==> src/rtl/mde_pkg.sv <==
// Shared types and constants for the market-data engine ingress path.
package mde_pkg;

    typedef enum logic [1:0] {
        ST_IDLE,
        ST_XFER,
        ST_FLUSH
    } state_t;

    localparam int MDE_NUM_SRC = 4;
    localparam int BYTE_W      = 8;

    function automatic int idx_width(input int n);
        return (n > 1) ? $clog2(n) : 1;
    endfunction

endpackage

==> src/rtl/rr_arbiter.sv <==
// Combinational round-robin pick: first requester strictly after ptr, wrapping.
// The pointer register is owned by the caller.
module rr_arbiter import mde_pkg::*; #(
    parameter int NUM_SRC = MDE_NUM_SRC,
    localparam int IDX_W  = idx_width(NUM_SRC)
) (
    input  logic [NUM_SRC-1:0] req,
    input  logic [IDX_W-1:0]   ptr,
    output logic [NUM_SRC-1:0] grant,
    output logic [IDX_W-1:0]   grant_idx,
    output logic               grant_vld
);

    logic [IDX_W-1:0] idx;

    always_comb begin
        grant     = '0;
        grant_idx = '0;
        grant_vld = 1'b0;
        idx       = ptr;
        for (int k = 0; k < NUM_SRC; k++) begin
            idx = (idx == IDX_W'(NUM_SRC - 1)) ? '0 : idx + IDX_W'(1);
            if (!grant_vld && req[idx]) begin
                grant_vld  = 1'b1;
                grant[idx] = 1'b1;
                grant_idx  = idx;
            end
        end
    end

endmodule

==> src/rtl/feed_ingress_arbiter.sv <==
// Whole-packet round-robin arbiter sharing the engine byte ingress among feed sources;
// a granted source that stalls mid-packet too long is aborted and flushed.
//
// state    | meaning
// ST_IDLE  | no packet owns the ingress; arbitrate among requesting sources
// ST_XFER  | granted source streams bytes to the engine; stall timer running
// ST_FLUSH | packet aborted; granted source drained to its last byte, bytes discarded
module feed_ingress_arbiter import mde_pkg::*; #(
    parameter int NUM_SRC = MDE_NUM_SRC,
    parameter int TIMEOUT = 256,
    parameter int CNT_W   = 32,
    localparam int IDX_W  = idx_width(NUM_SRC),
    localparam int TMR_W  = $clog2(TIMEOUT)
) (
    input  logic                      clk_sys,
    input  logic                      rst,
    input  logic [NUM_SRC*BYTE_W-1:0] src_data,
    input  logic [NUM_SRC-1:0]        src_valid,
    input  logic [NUM_SRC-1:0]        src_last,
    output logic [NUM_SRC-1:0]        src_ready,
    output logic [BYTE_W-1:0]         udp_data_out,
    output logic                      udp_valid_out,
    output logic                      udp_last_out,
    output logic                      udp_abort_out,
    input  logic                      udp_ready_in,
    output logic [IDX_W-1:0]          grant_id,
    output logic                      busy,
    output logic [CNT_W-1:0]          pkt_count,
    output logic [CNT_W-1:0]          abort_count
);

    localparam logic [TMR_W-1:0] TMR_LOAD = TMR_W'(TIMEOUT - 1);

    state_t              state;
    logic [IDX_W-1:0]    rr_ptr;
    logic [NUM_SRC-1:0]  grant_oh;
    logic [TMR_W-1:0]    idle_left;

    logic [NUM_SRC-1:0]  arb_oh;
    logic [IDX_W-1:0]    arb_idx;
    logic                arb_vld;

    logic [BYTE_W-1:0]   g_data;
    logic                g_valid;
    logic                g_last;
    logic                timer_exp;

    rr_arbiter #(.NUM_SRC(NUM_SRC)) u_rr_arbiter (
        .req       (src_valid),
        .ptr       (rr_ptr),
        .grant     (arb_oh),
        .grant_idx (arb_idx),
        .grant_vld (arb_vld)
    );

    always_comb begin
        g_data  = '0;
        g_valid = 1'b0;
        g_last  = 1'b0;
        for (int i = 0; i < NUM_SRC; i++) begin
            if (grant_id == IDX_W'(i)) begin
                g_data  = src_data[i*BYTE_W +: BYTE_W];
                g_valid = src_valid[i];
                g_last  = src_last[i];
            end
        end
    end

    // Expiry is the cycle the timer sits at zero with the source still idle.
    assign timer_exp = (state == ST_XFER) && !g_valid && (idle_left == '0);
    assign busy      = (state != ST_IDLE);

    always_comb begin
        udp_data_out  = '0;
        udp_valid_out = 1'b0;
        udp_last_out  = 1'b0;
        udp_abort_out = 1'b0;
        src_ready     = '0;
        case (state)
            ST_XFER: begin
                udp_data_out  = g_data;
                udp_valid_out = g_valid;
                udp_last_out  = g_valid & g_last;
                udp_abort_out = timer_exp;
                src_ready     = grant_oh & {NUM_SRC{udp_ready_in}};
            end
            ST_FLUSH: src_ready = grant_oh;
            default: ;
        endcase
    end

    always_ff @(posedge clk_sys or posedge rst) begin
        if (rst) begin
            state       <= ST_IDLE;
            grant_id    <= '0;
            grant_oh    <= '0;
            rr_ptr      <= IDX_W'(NUM_SRC - 1);
            idle_left   <= TMR_LOAD;
            pkt_count   <= '0;
            abort_count <= '0;
        end else begin
            case (state)
                ST_IDLE: begin
                    if (arb_vld) begin
                        grant_id  <= arb_idx;
                        grant_oh  <= arb_oh;
                        rr_ptr    <= arb_idx;
                        idle_left <= TMR_LOAD;
                        state     <= ST_XFER;
                    end
                end
                ST_XFER: begin
                    if (g_valid) begin
                        idle_left <= TMR_LOAD;
                        if (udp_ready_in && g_last) begin
                            pkt_count <= pkt_count + CNT_W'(1);
                            state     <= ST_IDLE;
                        end
                    end else if (idle_left == '0) begin
                        abort_count <= abort_count + CNT_W'(1);
                        state       <= ST_FLUSH;
                    end else begin
                        idle_left <= idle_left - TMR_W'(1);
                    end
                end
                ST_FLUSH: begin
                    if (g_valid && g_last) state <= ST_IDLE;
                end
                default: state <= ST_IDLE;
            endcase
        end
    end

endmodule

==> config.mk <==
export PLATFORM = asap7
export DESIGN_NAME = feed_ingress_arbiter
export DESIGN_NICKNAME = d
export VERILOG_FILES = /design/src/rtl/mde_pkg.sv /design/src/rtl/rr_arbiter.sv /design/src/rtl/feed_ingress_arbiter.sv
export SDC_FILE = /design/constraint.sdc
export NUM_CORES = 1
export LEC_CHECK = 0
export BUFFER_PORTS_ARGS = -buffer_cell BUFx4_ASAP7_75t_R
export CAP_MARGIN = 20
export CORE_UTILIZATION = 30
export CORNER = TC
export CTS_CLUSTER_SIZE = 28
export DETAILED_ROUTE_END_ITERATION = 12
export PLACE_DENSITY_LB_ADDON = 0.25
export SLEW_MARGIN = 15
export SYNTH_ARGS = -nofsm -noshare
export SYNTH_HDL_FRONTEND = slang
export SYNTH_HIERARCHICAL = 1
export SYNTH_MINIMUM_KEEP_SIZE = 0
export SYNTH_SLANG_ARGS = --single-unit
==> constraint.sdc <==
# times in ps, capacitances in fF
create_clock -name clk_sys -period 390 [get_ports clk_sys]
set_input_delay 97.5 -clock clk_sys [delete_from_list [all_inputs] [get_ports clk_sys]]
set_output_delay 97.5 -clock clk_sys [all_outputs]
set_load 5 [all_outputs]
=== Word level (Yosys, flattened, before mapping) ===
Cells that the tools add are included.
Widths: inputs -> output; s select.

* Bits in registers: 82
* Output and inout bits: 82

* $add $sub $neg: 7
* Order comparisons: 8
* Eq/ne operators: 14
* Multiplexer cells: 59
* Bitwise operators: 6
* Reductions and logical operators: 25

{| class="wikitable"
|+ Operators by type and width
! operator !! count
|-
| $add 32x1->32 const B || 2
|-
| $mux 8 || 8
|-
| $mux 2 || 13
|-
| $mux 1 || 23
|-
| $mux 4 || 4
|-
| $pmux 8 s2 || 1
|-
| $eq 2x2->1 const B || 7
|-
| $lt 2x3->1 const B || 4
|-
| $or 4x4->4 || 3
|-
| $logic_and 1x1->1 || 11
|-
| $reduce_and 3->1 || 3
|-
| $add 2x1->2 const B || 4
|-
| $bmux 1 s2 || 4
|-
| $demux 1 s2 || 4
|-
| $ge 2x1->1 const B || 4
|-
| $logic_not 8->1 || 1
|-
| $pmux 4 s2 || 1
|-
| $sub 8x1->8 const B || 1
|-
| $ne 3x2->1 const B || 2
|-
| $pmux 2 s3 || 1
|-
| $and 4x4->4 || 1
|-
| $eq 2x1->1 const B || 2
|-
| $logic_not 1->1 || 4
|-
| $logic_not 2->1 || 2
|-
| 7 further kinds || 9
|}

=== Logic depth before layout (Yosys ltp) ===
Gate-level depths: netlist of the first run.

* Word-level depth: 16
* Depth in mapped cells: 9
* Depth with buffers taken out: 7

=== Modules after synthesis ===
Netlist of the first run, hierarchy kept.

{| class="wikitable"
|+ Modules (own cells, without submodules)
! module !! instances !! cells an instance !! area each (µm²)
|-
| feed_ingress_arbiter || 1 || 456 || 66.718
|-
| rr_arbiter || 1 || 27 || 2.901
|}

=== Least setup slack after synthesis of the first run ===
No wires, ideal clock.

* Kind: input to output
* From: input port src_valid[2]
* To: output port udp_abort_out
* Data arrival time: 281.2 ps
* Data required time: 292.5 ps
* Path slack: 11.3 ps
* Stages on the path: 7
* Cell sequence: AND2x2 AO211x2 AO21x1 BUFx2 OR2x2 BUFx2 INVx1

* Word-level cells in the longest chain between the ends: 6

{| class="wikitable"
|+ RTL lines
! what !! RTL line !! text
|-
| from (decl) || feed_ingress_arbiter.sv:18 || <nowiki>input logic [NUM_SRC-1:0] src_valid,</nowiki>
|-
| $mux 1 (2 in a row) || feed_ingress_arbiter.sv:61 || <nowiki>if (grant_id == IDX_W'(i)) begin</nowiki>
|-
| $logic_not 1->1 || feed_ingress_arbiter.sv:70 || <nowiki>assign timer_exp = (state == ST_XFER) && !g_valid && (idle_left == '0);</nowiki>
|-
| $logic_and 1x1->1 (2 in a row) || feed_ingress_arbiter.sv:70 ||
|-
| $mux 1 || feed_ingress_arbiter.sv:79 || <nowiki>case (state)</nowiki>
|-
| to (decl) || feed_ingress_arbiter.sv:24 || <nowiki>output logic udp_abort_out,</nowiki>
|}

Every way passes these cells.

=== Final worst setup path of the first run ===
* From: register grant_id[0]
* To: output port udp_last_out

* Word-level cells in the longest chain between the ends: 7
* Elaborated cells on any way between the ends: 14

{| class="wikitable"
|+ RTL lines
! what !! RTL line !! text
|-
| from (decl) || feed_ingress_arbiter.sv:26 || <nowiki>output logic [IDX_W-1:0] grant_id,</nowiki>
|-
| from (signal assigned) || feed_ingress_arbiter.sv:105 || <nowiki>grant_id <= arb_idx;</nowiki>
|-
| $logic_not 2->1 || feed_ingress_arbiter.sv:61 ||
|-
| $mux 1 (4 in a row) || feed_ingress_arbiter.sv:61 ||
|-
| $and 1x1->1 (*) || feed_ingress_arbiter.sv:83 || <nowiki>udp_last_out = g_valid & g_last;</nowiki>
|-
| $mux 1 (*) || feed_ingress_arbiter.sv:79 ||
|-
| to (decl) || feed_ingress_arbiter.sv:23 || <nowiki>output logic udp_last_out,</nowiki>
|}

Every way passes the cells marked *; elsewhere a longest branch is shown, timed or not.

==> impl_metrics.toml, run 1 <==
[run]
drv_cap = 0

[placement]
dpl.cell_count = 806
portBuffers = 124
dp_hpwl_um = 1218
place.gp.congestion = 0.5491

[worst_hold_path]
hp-class = "in -> async"

[clock_tree]
cts_buffer_depth = 2
cts_hold_buf = 0
root_buffer = "BUFx4"
cts_tree = "done"
cts_made_buffers = 9
clk_latency_ps = 66
clk_pin_slew_ps = 27
htreeDepth = 3
clock_sinks = 82

[power_and_ir_drop]
power.density_nw_per_um2 = 9655
p_leak_nw = 85.51
irDropWorstVdd_v = 0.002900
power_mw = 0.9095

[run_status]
run_status = "complete, but fails checks"
violations = "setup timing"

[floorplan]
die_y_um = 17.23
initial_core_util_pct = 30.34
ioPinCount = 125
core-area_sq_um = 229.4
die_w_um = 17.23
die-area_sq_um = 297.0
rows = 56

[timing]
hold_viol = 0
clock_skew_ps = 4.492
fin_crit_sh_pct = 102.3
relSlewSlack_pct = 68.50
worstMarginPinSlew_ps = 100.8
finalSetupTns_ps = -62.08
finalSetupViolCount = 10
period_needed_ps = 399.1
rsz0062_at_grt = "yes"
slew_violations = 0
fmax_mhz = 2505
setup_ws_ps = -9.140

[synthesis]
yosysTopAreaCellShare_pct = 44.65
yosysSeqAreaShare_pct = 44.65
synth_cells = 483
yosysTopAreaCell = "DFFASRHQNx1"
synth_area_per_cell_sq_um = 0.1441
yosys-top-cells-area = "DFFASRHQNx1 (45%), XNOR2x2 (12%), INVx1 (5.1%)"
synthFlopType = "DFFASRHQNx1"
async_reset_ff_share_pct = 100.0
ys_warn_count = 33
synthesis.area_sq_um = 69.62
ys_ff_latch = 82
synth.distinct_cells = 37

[worst_setup_path]
crit_chain = "BUFx6f > BUFx6f > AND2x4 > AO21x1 > OR2x2 > OA21x2 > AND2x4 > BUFx6f"
endpoint = "udp_last_out"
cp.arrival_ps = 302
r2r_end = "pkt_count[15]"
worst_r2r_path_depth = 6
crit_type = "reg -> out"
critPathMaxFanout = 7
path_depth = 8
crit_start = "grant_id[0]"
crit-reg2reg-launch = "pkt_count[2]"
cp.required_ps = 293
rrSetupSlack_ps = 13
crit_path_start_kind = "flip-flop"
end_kind = "output port"
cp_slowest_stage_delay_ps = 64
cp_num_buf_inv = 3
crit_slowest_cell = "DFFASRHQNx1"
critical-path-top-cell-by-count = "BUFx6f"
path_delay_family = "buffers and inverters"

[global_routing]
grt_first_pass_wirelength_um = 2480
grt.total_usage_pct = 6.345
grt.overflow.total = 0
grt_pass1_vias = 5087
grt_max_degree = 23

[route]
route.detailed.drc = 0
wl_per_cell_um = 1.810
ant_nets = 0
num_vias = 5113
viasPerCell = 6.094
drt_iter0_markers = 103
drtPass1Iterations = 2
drt-total-wl_um = 1519

[finish]
drive_above_1_share_pct = 44.70
final_nets = 765
antenna_cells = 0
area_growth_syn_to_layout_pct = 35.31
final_cell_mix = "BUFx4 (122), DFFASRHQNx1 (82), TIEHIx1 (82), INVx1 (78), XNOR2x2 (53)"
mostFrequentLayoutCell = "BUFx4"
stdcell_count = 839
## cell families (layout without fill, tap and decap cells)
| group | after synthesis | after routing | synth area share [%] |
|---|---|---|---|
| compound gates | 71 | 71 | 11.25 |
| xor+xnor | 59 | 59 | 13.68 |
| buf+inv | 102 | 265 | 7.539 |
| flops | 82 | 82 | 44.65 |
| other cells | 1 | 82 | 0.06283 |
| simple gates | 168 | 168 | 22.83 |
## where the power goes
part,internal [mW],switching (mW)
registers,0.225,0.0175
logic,0.263,0.251
clock network,0.0613,0.0912
total,0.550,0.360
## cells in the mapped netlist (all sizes together), types with 3 or more instances
master / n
OR3: 34
OA211: 10
AND2: 33
OR2: 19
NOR2: 16
INV: 83
OR5: 16
AND4: 3
AND3: 7
OAI21: 7
XNOR2: 57
NAND2: 13
OA21: 11
BUF: 19
AO21: 26
AOI21: 8
DFFASRHQN: 82
OR4: 25
## worst register-to-register path: cells and delay by family (launching register included)
kind	cells	stage delay (ps)
AND/OR/NAND/NOR	5	267
XOR/XNOR	1	30
flip-flops	1	64
## timing repair
action / in CTS / in global routing
setup buffers: 11 / 3
endpoints found under the setup margin: 10 / 17
cloned: 3 / 0
resized for setup: 37 / 4
pin swaps: 3 / 1
## per-stage QoR
| step | hold WS, ps | instance area (sq um) | utilization [%] | setup WS [ps] |
|---|---|---|---|---|
| 2_1_floorplan | 56.24 | 73.18 | - | 11.27 |
| 3_3_place_gp | 59.05 | 89.91 | 39.19 | 10.90 |
| 3_5_place_dp | 58.99 | 89.91 | 39.19 | 7.702 |
| 4_1_cts | 55.49 | 93.84 | 40.90 | -9.536 |
| 5_1_grt | 54.06 | 94.20 | 41.06 | -22.93 |
| 6_report | 57.15 | 94.20 | 41.06 | -9.140 |
## how the worst min path moves through the flow
| stage | endpoint | slack (ps) |
|---|---|---|
| floorplan | rr_ptr[0] | 56 |
| finish | grant_oh[3] | 57 |
| detailed placement | rr_ptr[0] | 59 |
| global placement | rr_ptr[1] | 59 |
| global route | grant_id[0] | 54 |
| CTS | state[0] | 55 |
## flip-flops by register name, summed over array words and instances, names as in the netlist
name         cells
grant_oh         4
rr_ptr           2
pkt_count       32
state            2
grant_id         2
abort_count     32
idle_left        8
## layout make-up
| type | count | area (sq um) |
|---|---|---|
| multi-input combinational | 298 | 33.69 |
| tap | 112 | 3.266 |
| fill | 1151 | 135.2 |
| inverter | 83 | 3.762 |
| clock inverter | 5 | 0.4520 |
| timing repair buffer | 166 | 17.16 |
| clock buffer | 11 | 1.196 |
| sequential | 82 | 31.08 |
| tie | 82 | 3.587 |
## metal layers
metal | part of all wire (%) | global-route usage, % | vias up | wire [um]
M7 | 0 | 0 | - | 0
M6 | 0 | 0 | 0 | 0
M5 | 3.1 | 2.137 | 0 | 47
M4 | 11 | 3.464 | 55 | 170
M3 | 47 | 12.03 | 273 | 710
M2 | 39 | 13.65 | 2805 | 591
M1 | - | - | 1980 | -
Power figures use the tool's default switching activity.
==> inputs of run 2 (changes only) <==
Settings changed: SYNTH_HIERARCHICAL 1 to not set, SYNTH_MINIMUM_KEEP_SIZE 0 to not set.
==> run 2 against run 1 <==
Effect of this change:
- highest routed layer unchanged
- die area shrank 0.57%
- wire length shrank 1.6%
- final cell count shrank 0.60%
- flip-flop and latch count is the same
- clock-buffer cell count grew 2
- largest cell class unchanged
- critical endpoint unchanged
- clock skew grew 0.42 ps
- register-to-register slack lost 9 ps
- the flow still finishes with violations (setup timing)
==> impl_metrics.toml, run 2 <==
[run_status]
run_status = "complete, but fails checks"
violations = "setup timing"

[route]
route.detailed.drc = 0
ant_nets = 0
drt-total-wl_um = 1495
wl_per_cell_um = 1.793
viasPerCell = 6.122
drt_iter0_markers = 120
drtPass1Iterations = 4
num_vias = 5106

[finish]
fillers = 1130
final_cell_mix = "BUFx4 (130), DFFASRHQNx1 (82), TIEHIx1 (82), INVx1 (78), XNOR2x2 (55)"
area_growth_syn_to_layout_pct = 35.35
stdcell_count = 834
multiInputGateArea_sq_um = 32.97
final_nets = 762
final_util_pct = 41.69
antenna_cells = 0
reg_top3 = "abort_count (32), pkt_count (32), idle_left (8)"
seq_area_sq_um = 31.08
mostFrequentLayoutCell = "BUFx4"
final_cell_area_sq_um = 93.62
drive_above_1_share_pct = 43.37

[synthesis]
synth.distinct_cells = 33
async_reset_ff_share_pct = 100.0
synth_most_common_cell = "INVx1"
yosysTopAreaCellShare_pct = 44.94
yosys-top-cells-count = "INVx1 (84), DFFASRHQNx1 (82), XNOR2x2 (55)"
yosysTopAreaCell = "DFFASRHQNx1"
ys_warn_count = 1
synthFlopType = "DFFASRHQNx1"
synth_area_per_cell_sq_um = 0.1438
ys_ff_latch = 82
yosys-top-cells-area = "DFFASRHQNx1 (45%), XNOR2x2 (13%), INVx1 (5.3%)"
synth_cells = 481
yosysSeqAreaShare_pct = 44.94
synthesis.area_sq_um = 69.17

[worst_setup_path]
cp.required_ps = 293
path_delay_family = "buffers and inverters"
critPathMaxFanout = 7
cp.arrival_ps = 325
crit_path_start_kind = "flip-flop"
crit_chain = "BUFx6f > NAND2x1 > OA211x2 > OR5x1 > BUFx6f > INVx3 > BUFx6f"
cp_slowest_stage_delay_ps = 74
end_kind = "output port"
crit_slowest_cell = "DFFASRHQNx1"
critical-path-top-cell-by-count = "BUFx6f"
cp_num_buf_inv = 4
crit_type = "reg -> out"

[worst_hold_path]
hp-class = "reg -> reg"

[timing]
slew_violations = 0
relSlewSlack_pct = 45.56
period_needed_ps = 422.9
finalSetupTns_ps = -237.1
hold_ws_ps = 60.33
rsz0062_at_grt = "yes"
fmax_mhz = 2365
setup_ws_ps = -32.88
clock_skew_ps = 4.914
worstMarginPinSlew_ps = 174.2
hold_viol = 0
fin_crit_sh_pct = 108.4
finalSetupViolCount = 9

[power_and_ir_drop]
power_mw = 0.9537
irDropWorstVdd_v = 0.003053
power.density_nw_per_um2 = 10190
p_leak_nw = 80.15

[clock_tree]
cts_hold_buf = 0
cts_buffer_depth = 2
cts_tree = "done"
htreeDepth = 3
clk_latency_ps = 66
clk_pin_slew_ps = 26
root_buffer = "BUFx4"
clock_sinks = 82
cts_made_buffers = 9

[placement]
place.gp.congestion = 0.5636
dp_hpwl_um = 1185
placed_area_sq_um = 89.86
pre_cts_ws_ps = -12.62
portBuffers = 124
dpl.cell_count = 806

[floorplan]
die_w_um = 17.18
rows = 55
die_y_um = 17.18
die-area_sq_um = 295.3
initial_core_util_pct = 30.81
ioPinCount = 125
core-area_sq_um = 224.5

[global_routing]
grt_first_pass_wirelength_um = 2458
grt.total_usage_pct = 6.286
grt.overflow.total = 0
grt_max_degree = 50
grt_pass1_vias = 4904

[run]
drv_cap = 0
==> run 2: routing by layer <==
layer	up-vias	GRT usage (%)	routed length, um
M7	-	0	0
M4	46	3.410	178
M3	282	11.60	694
M5	0	1.764	37
M6	0	0	0
M1	1972	-	-
M2	2806	14.27	585
==> run 2: what timing repair did <==
action                     in CTS  in global routing
pin swaps                       8                  3
resized for setup              17                  3
setup endpoints to repair      14                 23
setup buffers                   7                  3
gates cloned                    2                  0
==> run 2: layout make-up <==
class / instances / share of cell area (%)
Clock buffer: 13 / 1.853
Timing Repair Buffer: 165 / 17.85
Clock inverter: 3 / 0.5295
Multi-Input combinational cell: 295 / 35.21
Inverter: 84 / 4.096
Tap cell: 110 / 3.426
Tie cell: 82 / 3.831
Sequential cell: 82 / 33.20
==> run 2: worst paths after layout <==
| kind | from | end | slack [ps] | depth (start not counted) |
|---|---|---|---|---|
| worst max register to register | grant_id[0] | pkt_count[24] | 4 | 9 |
| min in group asynchronous | rst | abort_count[17] | 66 | 2 |
| worst min register to register | grant_oh[0] | grant_oh[0] | 60 | 1 |
| worst max-delay path | grant_id[0] | udp_last_out | -33 | 7 |
| worst min-delay path | grant_oh[0] | grant_oh[0] | 60 | 1 |
| max in group asynchronous | rst | abort_count[2] | 216 | 3 |
==> run 2: logic make-up (layout without fill, tap and decap cells) <==
kind of cell	count (synthesis)	in the layout	synth area share, %
buffers and inverters	103	265	7.610
and+or+nand+nor	156	156	20.95
other	1	82	0.06324
xor gates and xnor gates	59	59	13.74
AOI/OAI and AO/OA	80	80	12.69
DFF	82	82	44.94
==> run 2: report_power, final <==
part	leakage, nW	internal (mW)	total (mW)	switching [mW]
Clock	2.65	0.0886	0.180	0.0918
Combinational	63.7	0.253	0.514	0.261
Sequential	13.8	0.228	0.259	0.0308
==> inputs of run 3 (changes only) <==
Settings changed: BUFFER_PORTS_ARGS -buffer_cell BUFx4_ASAP7_75t_R to not set, DONT_BUFFER_PORTS set to 1.
==> run 3 against run 2 <==
Effect of this change:
- the flow still finishes with violations (setup timing)
- non-clock buffer count fell by 126
- fmax rose by 2.9%
- utilization fell by 6.0 points
- critical path type unchanged
- largest power group unchanged
- highest routed layer unchanged
==> impl_metrics.toml, run 3 (synthesis results as in run 2) <==
[global_routing]
grt.overflow.total = 0
grt_pass1_vias = 4321
grt_first_pass_wirelength_um = 2244
grt.total_usage_pct = 5.857
grt_max_degree = 56

[finish]
drive_above_1_share_pct = 31.77
area_growth_syn_to_layout_pct = 15.81
stdcell_count = 708
final_cell_area_sq_um = 80.10
final_cell_mix = "DFFASRHQNx1 (82), TIEHIx1 (82), INVx1 (77), XNOR2x2 (55), BUFx3 (32)"
reg_top3 = "abort_count (32), pkt_count (32), idle_left (8)"
antenna_cells = 0
fillers = 1062
final_nets = 636

[power_and_ir_drop]
switchingPower_mw = 0.3651
comb_power_share_pct = 51.7
irDropWorstVdd_v = 0.002576
seq_power_share_pct = 31.0
p_leak_nw = 57.97
clkPwrFrac_pct = 17.3
p_int_mw = 0.4650
power.density_nw_per_um2 = 10360
p_sw_share_pct = 43.98

[route]
viasPerCell = 6.492
drtPass1Iterations = 3
route.detailed.drc = 0
wl_per_cell_um = 2.000
ant_nets = 0
drt_iter0_markers = 126
drt-total-wl_um = 1416
num_vias = 4596

[run_status]
run_status = "complete, but fails checks"
violations = "setup timing"

[timing]
rsz0062_at_grt = "yes"
period_needed_ps = 410.9
hold_viol = 0
setup_ws_ps = -20.91
slew_violations = 0
worstMarginPinSlew_ps = 180.1
finalSetupTns_ps = -158.8
relSlewSlack_pct = 43.73
fin_crit_sh_pct = 105.4
fmax_mhz = 2434
clock_skew_ps = 4.398
finalSetupViolCount = 9

[floorplan]
rows = 55
core-area_sq_um = 224.5
die_w_um = 17.18
initial_core_util_pct = 30.81
die_y_um = 17.18
ioPinCount = 125
die-area_sq_um = 295.3

[clock_tree]
cts_made_buffers = 9
cts_buffer_depth = 2
htreeDepth = 3
cts_tree = "done"
clk_latency_ps = 65
clock_sinks = 82
root_buffer = "BUFx4"
clk_pin_slew_ps = 25

[worst_setup_path]
cp.required_ps = 293
crit_start = "grant_id[0]"
crit_path_start_kind = "flip-flop"
cp.arrival_ps = 313
crit_type = "reg -> out"
end_kind = "output port"
critPathMaxFanout = 6
crit-reg2reg-launch = "grant_id[0]"

[run]
drv_cap = 0

[worst_hold_path]
hp-class = "in -> async"

[placement]
portBuffers = 0
placed_area_sq_um = 76.50
place.gp.congestion = 0.5618
dp_hpwl_um = 1130
dpl.cell_count = 676
run 3: per-layer routing:
metal	GRT usage, %	routed length [um]	up-vias
M4	3.515	189	44
M1	-	-	1719
M5	1.642	48	0
M2	13.15	552	2533
M3	10.67	626	300
M6	0	0	0
M7	0	0	-
run 3: what timing repair did:
| action | CTS | global route |
|---|---|---|
| resized for setup | 14 | 3 |
| hold endpoints to repair | 0 | 0 |
| pin swaps | 6 | 5 |
| setup endpoints to repair | 10 | 22 |
| gates cloned | 1 | 0 |
| hold buffers | 0 | 0 |
| setup buffers | 8 | 7 |
run 3: critical path, cell delays in order, from the launching register on:
cell and delay (ps):
DFFASRHQNx1 68, BUFx6f 27, NAND2x2 9, OA211x2 37
OR5x1 54, BUFx3 25, INVx2 8, BUFx6f 18
run 3: power groups by stage:
stage | Sequential [mW] | Combinational, mW | Clock [mW]
6_report | 0.258 | 0.429 | 0.143
5_1_grt | 0.260 | 0.452 | 0.155
4_1_cts | 0.258 | 0.428 | 0.147
3_5_place_dp | 0.262 | 0.408 | 0
3_3_place_gp | 0.262 | 0.406 | 0
2_1_floorplan | 0.256 | 0.363 | 0
run 3: per-stage QoR:
stage / total power [mW] / hold WS, ps / util (%) / setup WS [ps]
CTS: 0.8323 / 44.32 / 35.33 / -27.36
detailed placement: 0.6708 / 62.17 / 34.07 / 9.286
floorplan: 0.6200 / 58.17 / - / 0.06273
global route: 0.8668 / 42.29 / 35.68 / -34.94
global placement: 0.6678 / 60.64 / 34.07 / 12.76
finish: 0.8302 / 46.01 / 35.68 / -20.91
run 3: worst paths after layout:
check	slack, ps	cells past startpoint	end
max in group asynchronous	236	2	pkt_count[27]
min	46	1	abort_count[19]
max	-21	7	udp_last_out
min in group clk_sys	47	2	grant_oh[3]
max reg2reg	6	9	pkt_count[21]
min reg2reg	61	1	grant_oh[0]
run 3: layout make-up:
class,instances,area (sq um),area share [%]
Tie cell,82,3.587,4.478
Timing Repair Buffer,39,3.718,4.641
Clock inverter,5,0.6707,0.8373
Clock buffer,11,1.064,1.329
Sequential cell,82,31.08,38.81
Tap cell,110,3.208,4.004
Multi-Input combinational cell,295,32.92,41.10
Inverter,84,3.849,4.805
